$ cat src/rtl/cpu_line_mem_ctrl_if.sv
// ---------------------------------------------------------------------------
// cpu_line_mem_ctrl_if
// Purpose: bundles the CPU cache-line port and the host memory bus seen by
//          cpu_line_mem_ctrl.
// Modports:
//   slave  - the line controller. It takes the CPU request and the host
//            responses, and drives the CPU results and the host command/beats.
//   master - the environment (the cache plus the host memory). Signal
//            directions are the reverse of slave.
// Signals:
//   op_cpu, AddrIn_cpu, DataIn_cpu          CPU request
//   DataOut_cpu, tx_done_cpu, rd_valid_cpu  CPU completion
//   busy                                    controller not idle
//   mem_cmd_valid/ready/we/addr             host command handshake
//   mem_wdata/wvalid/wready                 host write beats
//   mem_rdata/rvalid                        host read beats (no backpressure)
// ---------------------------------------------------------------------------
interface cpu_line_mem_ctrl_if #(
    parameter int unsigned CL_SIZE_WIDTH = 512,
    parameter int unsigned ADDR_WIDTH    = 32,
    parameter int unsigned BEAT_WIDTH    = 64
);
    logic [1:0]               op_cpu;
    logic [ADDR_WIDTH-1:0]    AddrIn_cpu;
    logic [CL_SIZE_WIDTH-1:0] DataIn_cpu;
    logic [CL_SIZE_WIDTH-1:0] DataOut_cpu;
    logic                     tx_done_cpu;
    logic                     rd_valid_cpu;
    logic                     busy;
    logic                     mem_cmd_valid;
    logic                     mem_cmd_ready;
    logic                     mem_cmd_we;
    logic [ADDR_WIDTH-1:0]    mem_cmd_addr;
    logic [BEAT_WIDTH-1:0]    mem_wdata;
    logic                     mem_wvalid;
    logic                     mem_wready;
    logic [BEAT_WIDTH-1:0]    mem_rdata;
    logic                     mem_rvalid;

    modport slave (
        input  op_cpu, AddrIn_cpu, DataIn_cpu,
        input  mem_cmd_ready, mem_wready, mem_rdata, mem_rvalid,
        output DataOut_cpu, tx_done_cpu, rd_valid_cpu, busy,
        output mem_cmd_valid, mem_cmd_we, mem_cmd_addr, mem_wdata, mem_wvalid
    );

    modport master (
        output op_cpu, AddrIn_cpu, DataIn_cpu,
        output mem_cmd_ready, mem_wready, mem_rdata, mem_rvalid,
        input  DataOut_cpu, tx_done_cpu, rd_valid_cpu, busy,
        input  mem_cmd_valid, mem_cmd_we, mem_cmd_addr, mem_wdata, mem_wvalid
    );
endinterface

$ cat src/rtl/cpu_line_mem_ctrl.sv
// ---------------------------------------------------------------------------
// cpu_line_mem_ctrl
// Purpose: responder for whole-line CPU cache requests. Each read (op=01) or
//          write-back (op=11) becomes one host command followed by
//          CL_SIZE_WIDTH/BEAT_WIDTH data beats. A one-cycle done pulse goes
//          back to the cache when the request completes.
// Ports:
//   clk    - clock, rising edge
//   rst_n  - synchronous reset, active low
//   bus    - cpu_line_mem_ctrl_if.slave (CPU request/response + host bus)
// ---------------------------------------------------------------------------
module cpu_line_mem_ctrl #(
    parameter int unsigned          CL_SIZE_WIDTH  = 512,
    parameter int unsigned          ADDR_WIDTH     = 32,
    parameter int unsigned          BEAT_WIDTH     = 64,
    parameter logic [ADDR_WIDTH-1:0] HOST_BASE_ADDR = '0
) (
    input logic                clk,
    input logic                rst_n,
    cpu_line_mem_ctrl_if.slave bus
);
    localparam int unsigned BEATS = CL_SIZE_WIDTH / BEAT_WIDTH;
    localparam int unsigned CNT_W = (BEATS > 1) ? $clog2(BEATS) : 1;
    localparam int unsigned OFF_W = $clog2(CL_SIZE_WIDTH / 8);
    localparam logic [CNT_W-1:0] LAST_BEAT = CNT_W'(BEATS - 1);
    // Clears the byte-within-line offset bits of the CPU address.
    localparam logic [ADDR_WIDTH-1:0] LINE_MASK =
        ~((ADDR_WIDTH'(1) << OFF_W) - ADDR_WIDTH'(1));

    typedef enum logic [2:0] {
        StIdle,
        StCmd,
        StWbeat,
        StRbeat,
        StDone,
        StCool
    } state_e;

    state_e                   r_state;
    state_e                   w_state_d;
    logic [CNT_W-1:0]         r_cnt;
    logic [CNT_W-1:0]         w_cnt_d;
    logic                     r_we;
    logic [ADDR_WIDTH-1:0]    r_addr;
    logic [CL_SIZE_WIDTH-1:0] r_wline;
    logic [CL_SIZE_WIDTH-1:0] r_rline;
    logic [CL_SIZE_WIDTH-1:0] r_dout;
    logic [CL_SIZE_WIDTH-1:0] w_rline_d;
    logic [BEAT_WIDTH-1:0]    w_wbeat;
    logic                     w_accept;
    logic                     w_rstore;
    logic                     w_rlast;

    // Beat select for the outgoing write data, and the line buffer with the
    // incoming read beat merged in at the current count.
    always_comb begin
        w_wbeat   = '0;
        w_rline_d = r_rline;
        for (int unsigned b = 0; b < BEATS; b++) begin
            if (r_cnt == CNT_W'(b)) begin
                w_wbeat                              = r_wline[b*BEAT_WIDTH +: BEAT_WIDTH];
                w_rline_d[b*BEAT_WIDTH +: BEAT_WIDTH] = bus.mem_rdata;
            end
        end
    end

    always_comb begin
        w_state_d = r_state;
        w_cnt_d   = r_cnt;
        w_accept  = 1'b0;
        w_rstore  = 1'b0;
        w_rlast   = 1'b0;
        case (r_state)
            StIdle: begin
                if ((bus.op_cpu == 2'b01) || (bus.op_cpu == 2'b11)) begin
                    w_accept  = 1'b1;
                    w_state_d = StCmd;
                end
            end
            StCmd: begin
                if (bus.mem_cmd_ready) begin
                    w_cnt_d   = '0;
                    w_state_d = r_we ? StWbeat : StRbeat;
                end
            end
            StWbeat: begin
                if (bus.mem_wready) begin
                    if (r_cnt == LAST_BEAT) begin
                        w_state_d = StDone;
                    end else begin
                        w_cnt_d = r_cnt + 1'b1;
                    end
                end
            end
            StRbeat: begin
                if (bus.mem_rvalid) begin
                    w_rstore = 1'b1;
                    if (r_cnt == LAST_BEAT) begin
                        w_rlast   = 1'b1;
                        w_state_d = StDone;
                    end else begin
                        w_cnt_d = r_cnt + 1'b1;
                    end
                end
            end
            StDone:  w_state_d = StCool;
            // Swallows the op the cache still holds during the done cycle.
            StCool:  w_state_d = StIdle;
            default: w_state_d = StIdle;
        endcase
    end

    always_ff @(posedge clk) begin
        if (!rst_n) begin
            r_state <= StIdle;
            r_cnt   <= '0;
            r_we    <= 1'b0;
            r_addr  <= '0;
            r_wline <= '0;
            r_rline <= '0;
            r_dout  <= '0;
        end else begin
            r_state <= w_state_d;
            r_cnt   <= w_cnt_d;
            if (w_accept) begin
                r_we    <= bus.op_cpu[1];
                r_addr  <= (bus.AddrIn_cpu & LINE_MASK) + HOST_BASE_ADDR;
                r_wline <= bus.DataIn_cpu;
            end
            if (w_rstore) begin
                r_rline <= w_rline_d;
            end
            // The result register is loaded with the completed line so it is
            // presented together with the done pulse and held until the next read.
            if (w_rlast) begin
                r_dout <= w_rline_d;
            end
        end
    end

    assign bus.busy          = (r_state != StIdle);
    assign bus.mem_cmd_valid = (r_state == StCmd);
    assign bus.mem_cmd_we    = r_we;
    assign bus.mem_cmd_addr  = r_addr;
    assign bus.mem_wvalid    = (r_state == StWbeat);
    assign bus.mem_wdata     = w_wbeat;
    assign bus.tx_done_cpu   = (r_state == StDone);
    assign bus.rd_valid_cpu  = (r_state == StDone) && !r_we;
    assign bus.DataOut_cpu   = r_dout;
endmodule

$ cat src/flat_wrapper.sv
// flat-port wrapper written by rule: the top's interface ports become plain ports
module cpu_line_mem_ctrl_flat 
#(
    parameter int unsigned          CL_SIZE_WIDTH  = 512,
    parameter int unsigned          ADDR_WIDTH     = 32,
    parameter int unsigned          BEAT_WIDTH     = 64,
    parameter logic [ADDR_WIDTH-1:0] HOST_BASE_ADDR = '0
)
  (clk, rst_n, bus_op_cpu, bus_AddrIn_cpu, bus_DataIn_cpu, bus_mem_cmd_ready, bus_mem_wready, bus_mem_rdata, bus_mem_rvalid, bus_DataOut_cpu, bus_tx_done_cpu, bus_rd_valid_cpu, bus_busy, bus_mem_cmd_valid, bus_mem_cmd_we, bus_mem_cmd_addr, bus_mem_wdata, bus_mem_wvalid);
  cpu_line_mem_ctrl_if #(.CL_SIZE_WIDTH(CL_SIZE_WIDTH), .ADDR_WIDTH(ADDR_WIDTH), .BEAT_WIDTH(BEAT_WIDTH)) bus_i ();
  input logic clk;
  input logic rst_n;
  input wire logic [$bits(bus_i.op_cpu)-1:0] bus_op_cpu;
  input wire logic [$bits(bus_i.AddrIn_cpu)-1:0] bus_AddrIn_cpu;
  input wire logic [$bits(bus_i.DataIn_cpu)-1:0] bus_DataIn_cpu;
  input wire logic [$bits(bus_i.mem_cmd_ready)-1:0] bus_mem_cmd_ready;
  input wire logic [$bits(bus_i.mem_wready)-1:0] bus_mem_wready;
  input wire logic [$bits(bus_i.mem_rdata)-1:0] bus_mem_rdata;
  input wire logic [$bits(bus_i.mem_rvalid)-1:0] bus_mem_rvalid;
  output wire logic [$bits(bus_i.DataOut_cpu)-1:0] bus_DataOut_cpu;
  output wire logic [$bits(bus_i.tx_done_cpu)-1:0] bus_tx_done_cpu;
  output wire logic [$bits(bus_i.rd_valid_cpu)-1:0] bus_rd_valid_cpu;
  output wire logic [$bits(bus_i.busy)-1:0] bus_busy;
  output wire logic [$bits(bus_i.mem_cmd_valid)-1:0] bus_mem_cmd_valid;
  output wire logic [$bits(bus_i.mem_cmd_we)-1:0] bus_mem_cmd_we;
  output wire logic [$bits(bus_i.mem_cmd_addr)-1:0] bus_mem_cmd_addr;
  output wire logic [$bits(bus_i.mem_wdata)-1:0] bus_mem_wdata;
  output wire logic [$bits(bus_i.mem_wvalid)-1:0] bus_mem_wvalid;
  assign bus_i.op_cpu = bus_op_cpu;
  assign bus_i.AddrIn_cpu = bus_AddrIn_cpu;
  assign bus_i.DataIn_cpu = bus_DataIn_cpu;
  assign bus_i.mem_cmd_ready = bus_mem_cmd_ready;
  assign bus_i.mem_wready = bus_mem_wready;
  assign bus_i.mem_rdata = bus_mem_rdata;
  assign bus_i.mem_rvalid = bus_mem_rvalid;
  assign bus_DataOut_cpu = bus_i.DataOut_cpu;
  assign bus_tx_done_cpu = bus_i.tx_done_cpu;
  assign bus_rd_valid_cpu = bus_i.rd_valid_cpu;
  assign bus_busy = bus_i.busy;
  assign bus_mem_cmd_valid = bus_i.mem_cmd_valid;
  assign bus_mem_cmd_we = bus_i.mem_cmd_we;
  assign bus_mem_cmd_addr = bus_i.mem_cmd_addr;
  assign bus_mem_wdata = bus_i.mem_wdata;
  assign bus_mem_wvalid = bus_i.mem_wvalid;
  cpu_line_mem_ctrl #(.CL_SIZE_WIDTH(CL_SIZE_WIDTH), .ADDR_WIDTH(ADDR_WIDTH), .BEAT_WIDTH(BEAT_WIDTH), .HOST_BASE_ADDR(HOST_BASE_ADDR)) u_core (.clk(clk), .rst_n(rst_n), .bus(bus_i));
endmodule
$ cat config.mk
export PLATFORM = ihp-sg13g2
export DESIGN_NAME = cpu_line_mem_ctrl_flat
export DESIGN_NICKNAME = d
export VERILOG_FILES = /design/src/rtl/cpu_line_mem_ctrl_if.sv /design/src/rtl/cpu_line_mem_ctrl.sv /design/src/flat_wrapper.sv
export SDC_FILE = /design/constraint.sdc
export NUM_CORES = 2
export LEC_CHECK = 0
export ABC_AREA = 1
export BUFFER_PORTS_ARGS = -buffer_cell sg13g2_buf_1
export CELL_PAD_IN_SITES_DETAIL_PLACEMENT = 0
export CELL_PAD_IN_SITES_GLOBAL_PLACEMENT = 1
export CORE_ASPECT_RATIO = 1.75
export CORE_UTILIZATION = 49
export DETAILED_ROUTE_END_ITERATION = 10
export PLACE_DENSITY_LB_ADDON = 0.1
export SETUP_SLACK_MARGIN = 0.3
export SLEW_MARGIN = 30
export SYNTH_ARGS = -nofsm -noshare
export SYNTH_HDL_FRONTEND = slang
export SYNTH_SLANG_ARGS = --single-unit
$ cat constraint.sdc
create_clock -name clk -period 2.1 [get_ports clk]
set_clock_uncertainty 0.1 [all_clocks]
set_input_delay 0.315 -clock clk [delete_from_list [all_inputs] [get_ports clk]]
set_output_delay 0.315 -clock clk [all_outputs]
set_load 0.05 [all_outputs]
# Yosys cells after proc, flatten, opt, wreduce, memory -nomap -nowiden
# Cells that the tools add are included.
totals:
  inputBits: 615
  out_inout_bits: 614
  regBits: 1569
classes:
  addsub: 1
  eq_ne: 17
  muxes: 35
  n_reduce_logical: 9
op_table:
  columns: ["operator", "n"]
  rows:
  - ["2-to-1 mux 64 bit", 16]
  - ["2-to-1 mux 3 bit", 9]
  - ["== test 3 bit, second input constant", 5]
  - ["case mux 3 bit (5 select lines)", 1]
  - ["== test 3 x 2 -> 1 bit, second input constant", 4]
  - ["case mux 3 bit (3 select lines)", 1]
  - ["2-to-1 mux 1 bit", 8]
  - ["AND reduction 4 bit", 2]
  - ["== test 3 x 1 -> 1 bit, second input constant", 2]
  - ["zero test 3 bit", 2]
  - ["!= test 2 bit, second input constant", 3]
  - ["nonzero test 3 bit", 2]
  - ["adder 3 x 1 -> 3 bit, second input constant", 1]
  - ["== test 2 x 1 -> 1 bit, second input constant", 1]
  - ["== test 2 bit, second input constant", 1]
  - ["!= test 2 x 1 -> 1 bit, second input constant", 1]
  - ["logical AND 1 bit", 1]
  - ["zero test 1 bit", 1]
  - ["logical OR 1 bit", 1]

# Logic depth before layout (Yosys ltp)
depth:
  ltp_word: 9
  ltp_mapped: 12

# Worst setup path before layout
# Ideal clock, no wire load.
synth_path:
  kind: "register -> output"
  from: "register u_core.r_cnt[2]"
  to: "output port bus_mem_wdata[34]"
  stages_incl_launch_ff: 10
  arrival_time_ns: 1.256
  path_slack_ns: 0.429
  path_buffers: 4
  path_cell_list: "dfrbpq_1 buf_2 inv_1 nand2_1 buf_4 inv_1 buf_2 buf_2 a22oi_1 nand4_1"
synth_between:
  elab_chain_cells: 9
  word_cells_on_any_way: 16
synth_rtl:
  columns: ["element", "line_no", "text"]
  rows:
  - ["from (decl)", "cpu_line_mem_ctrl.sv:41", "logic [CNT_W-1:0] r_cnt;"]
  - ["from (signal assigned)", "cpu_line_mem_ctrl.sv:124", "r_cnt <= w_cnt_d;"]
  - ["zero test 3 bit", "cpu_line_mem_ctrl.sv:60", "if (r_cnt == CNT_W'(b)) begin"]
  - ["2-to-1 mux 64 bit (7 in series)", "cpu_line_mem_ctrl.sv:60", null]
  - ["2-to-1 mux 64 bit *", "cpu_line_mem_ctrl.sv:60", null]
  - ["to (decl)", "flat_wrapper.sv:27", "output wire logic [$bits(bus_i.mem_wdata)-1:0] bus_mem_wdata;"]
# Every way passes the cells marked *; elsewhere a longest branch is shown, timed or not.

# Worst setup path in the final report
layout_path:
  from: "register u_core.r_cnt[0]"
  to: "register u_core.r_cnt[1]"
layout_between:
  elab_chain_cells: 4
  word_cells_on_any_way: 6
layout_rtl:
  columns: ["element", "line_no", "text"]
  rows:
  - ["adder 3 x 1 -> 3 bit or == test 3 bit (tied branches)", null, null]
  - ["2-to-1 mux 3 bit *", "cpu_line_mem_ctrl.sv:88, cpu_line_mem_ctrl.sv:98", null]
  - ["2-to-1 mux 3 bit (on tied branches)", "cpu_line_mem_ctrl.sv:96, cpu_line_mem_ctrl.sv:87", null]
  - ["case mux 3 bit (3 select lines) *", "cpu_line_mem_ctrl.sv:73", "case (r_state)"]
# Every way passes the cells marked *; elsewhere a longest branch is shown, timed or not. The select of a mux whose other input is x is not followed.
# A chain may end at the register's enable or synchronous reset.

==> results.ini <==
[outcome]
outcome = finished, violations left
violations = max-fanout violations, negative setup slack

[clock_network]
cts.sinks = 1505
cts.path.max_buffers = 4
clk_transition_reported_paths_ps = 20
root_buffer = buf_16
tritoncts = done
htreeDepth = 5
clkLatencyLatePin_ps = 430
cts_buffers = 238

[pwr]
pwr-share-seq = 0.524
ir_drop_mv = 9.801
p_leak_uw = 6.884
p_sw_uw = 19500
combinationalPowerShare = 0.182
p_sw_frac = 0.2240
intPower_uw = 67580
power_density_nw_per_um2 = 483.5
power.share.clock = 0.295

[critical_path]
timing.rr.end = u_core.r_cnt[1]$_SDFFE_PN0P_
crit_path_frequent_cell = buf_1
cp_slowest_cell = dfrbpq_2
r2r-start = u_core.r_cnt[0]$_SDFFE_PN0P_
cp.arrival_ps = 2970
critical_path_required_ps = 2310
rrSetupSlack_ps = -660
critPathLaunch = u_core.r_cnt[0]$_SDFFE_PN0P_
crit_path_max_incr_delay_ps = 220
rr_worst_depth = 30
start_kind = flop
path_class = reg2reg
crit_end = u_core.r_cnt[1]$_SDFFE_PN0P_
critPathMaxFanout = 5
end_kind = flop

[global_routing]
grt.busiest_layer = Metal2
grt_max_degree = 17
grt_use_metal4 = 0.006670
grtUsagemetal2 = 0.3405
grt.overflow.total = 0
grtUsageTotal = 0.1486
use_metal3 = 0.2520
antenna_found_initial = 0
grt_pass1_wl_um = 531200
first_global_vias = 68810

[route]
viasPerCell = 5.635
num_vias = 69170
postRouteAntennaNets = 0
wl_metal4_um = 16950
metal3_length_um = 174500
wl_per_cell_um = 30.23
drtIter0Drc = 4515
dr.pass1.iters = 5
drt_drc_violations_left = 0
routed_wl_um = 371000
wl_metal2_um = 177700

[layout]
finalNetCount = 12890
final_cells = 12280
layout_commonest_cell = buf_1
final_cell_mix = buf_1 (2006), o21ai_1 (1883), inv_1 (1568)
drive_gt1_frac = 0.09914
n_fill_cell = 12820
diodes = 0
synthToLayoutAreaGrowth_pct = 35.93

[logic_synthesis]
synth_cell_types = 27
ys.warnings.count = 1
synth_seq_cells = 1505
synth_top_area_cell = dfrbpq_1
seq_area_frac_synth = 0.5564
syn_avg_cell_area_um2 = 16.44
synthTopCellsByArea = dfrbpq_1 (56%), o21ai_1 (13%), a21oi_1 (8.3%), inv_1 (6.5%), a21oi_2 (3.9%)
mappedNetlistArea_um2 = 132500
netlist.area_leader.share = 0.5564
synthCells = 8062
ys.flop_type = dfrbpq_1

[sta]
drv_slew = 0
hold_viol_final = 0
setup-tns-final_ps = -4997
drv_fanout = 1
period_needed_ps = 2755
timing.hold.ws_ps = 110.4
fmax_mhz = 362.9
rsz0062_at_grt = yes
slew-limit-headroom = 0.8483
setup-violations-final = 54
worst_pin_slew_ps = 380.5
fin_ws_ps = -655.3
fin_crit_sh = 1.312

[die]
die_x_um = 428.1
dieArea_um2 = 309500
core_area_um2 = 268600
die_height_um = 722.9
num_rows = 181
start_util = 0.4933
tap_cells = 0
pin_count = 1229

[placement]
placedCellCount = 11230
io_buffers = 1216
gp_congestion = 0.5642
hpwlAfterDp_um = 278700
pre_cts_slack_ps = 37.95

[job]
cap_viol_max_count = 0

[hold_path]
min_path_type = in2reg

## per-stage QoR
stage	power, uW	util	cell area (um^2)
2_1_floorplan	53310	-	143500
3_3_place_gp	57710	0.5697	153000
3_5_place_dp	58040	0.5698	153100
4_1_cts	85050	0.6584	176900
5_1_grt	89570	0.6705	180100
6_report	87090	0.6705	180100
## metal layers
layer / vias up / part of all wire
Metal1: 34740 / -
Metal2: 32110 / 0.48
Metal3: 2253 / 0.47
Metal4: 63 / 0.046
Metal5: - / 0.0050
## critical path: cells and delay by family, from the launching register on
kind                   cells  cell delay (ps)
DFF                        1              220
buffers and inverters     25             1950
and+or+nand+nor            5              400
## state kept, by name, summed over array words and instances (netlist names)
register and cells:
u_core.bus.mem_cmd_addr 26, u_core.r_state 3, u_core.bus.DataOut_cpu 512, u_core.bus.mem_cmd_we 1, u_core.r_wline 512, u_core.r_cnt 3
u_core.r_rline 448
## layout make-up
class	count	area, um^2	area share
Clock buffer	242	10980	0.06094
Clock inverter	1	5.443	0.00003022
Inverter	1581	8689	0.04824
Multi-Input combinational cell	4272	40600	0.2254
Sequential cell	1505	73740	0.4094
Tie cell	1511	10970	0.06088
Timing Repair Buffer	3163	35160	0.1952
## synth_stat cells (4+ instances only)
cell type / n
nor3_1: 4
nand3_1: 5
o21ai_1: 1883
dfrbpq_1: 1505
a21oi_2: 358
buf_1: 186
buf_2: 230
nand2_1: 403
inv_1: 1579
buf_16: 41
a22oi_1: 257
a21oi_1: 1206
nor2_1: 79
buf_8: 94
nand4_1: 64
buf_4: 151
## worst min path at each step
| stage | start | endpoint | depth (start not counted) |
|---|---|---|---|
| after floorplan | u_core.r_wline[0]$_SDFFE_PN0P_ | u_core.r_wline[0]$_SDFFE_PN0P_ | 2 |
| after global placement | u_core.bus.DataOut_cpu[454]$_SDFFE_PN0P_ | u_core.bus.DataOut_cpu[454]$_SDFFE_PN0P_ | 2 |
| after detailed placement | u_core.bus.DataOut_cpu[469]$_SDFFE_PN0P_ | u_core.bus.DataOut_cpu[469]$_SDFFE_PN0P_ | 2 |
| after CTS | bus_DataIn_cpu[153] | u_core.r_wline[153]$_SDFFE_PN0P_ | 3 |
| after global routing | bus_DataIn_cpu[153] | u_core.r_wline[153]$_SDFFE_PN0P_ | 3 |
| final | bus_DataIn_cpu[153] | u_core.r_wline[153]$_SDFFE_PN0P_ | 3 |
## kinds of logic (layout without fill, tap and decap cells)
family,count (synthesis),after routing,share of synthesized area
and+or+nand+nor,568,568,0.03341
buffers and inverters,2283,4987,0.1383
AOI/OAI and AO/OA,3704,3704,0.2718
other,2,1511,0.0001095
DFF,1505,1505,0.5564
## power by group through the flow
stage / registers (uW) / logic, uW / clock network (uW)
6_report: 45600 / 15800 / 25700
5_1_grt: 45800 / 17000 / 26800
4_1_cts: 45500 / 13800 / 25800
3_5_place_dp: 45800 / 12200 / 0
3_3_place_gp: 45700 / 12000 / 0
2_1_floorplan: 45700 / 7630 / 0
## repair_timing
action,in CTS,in global routing
setup endpoints to repair,559,605
gates resized for setup,268,412
pin swaps,110,156
hold buffers,600,0
endpoints found under the hold margin,600,0
setup buffers,140,67
(Power assumes the default switching activity.)
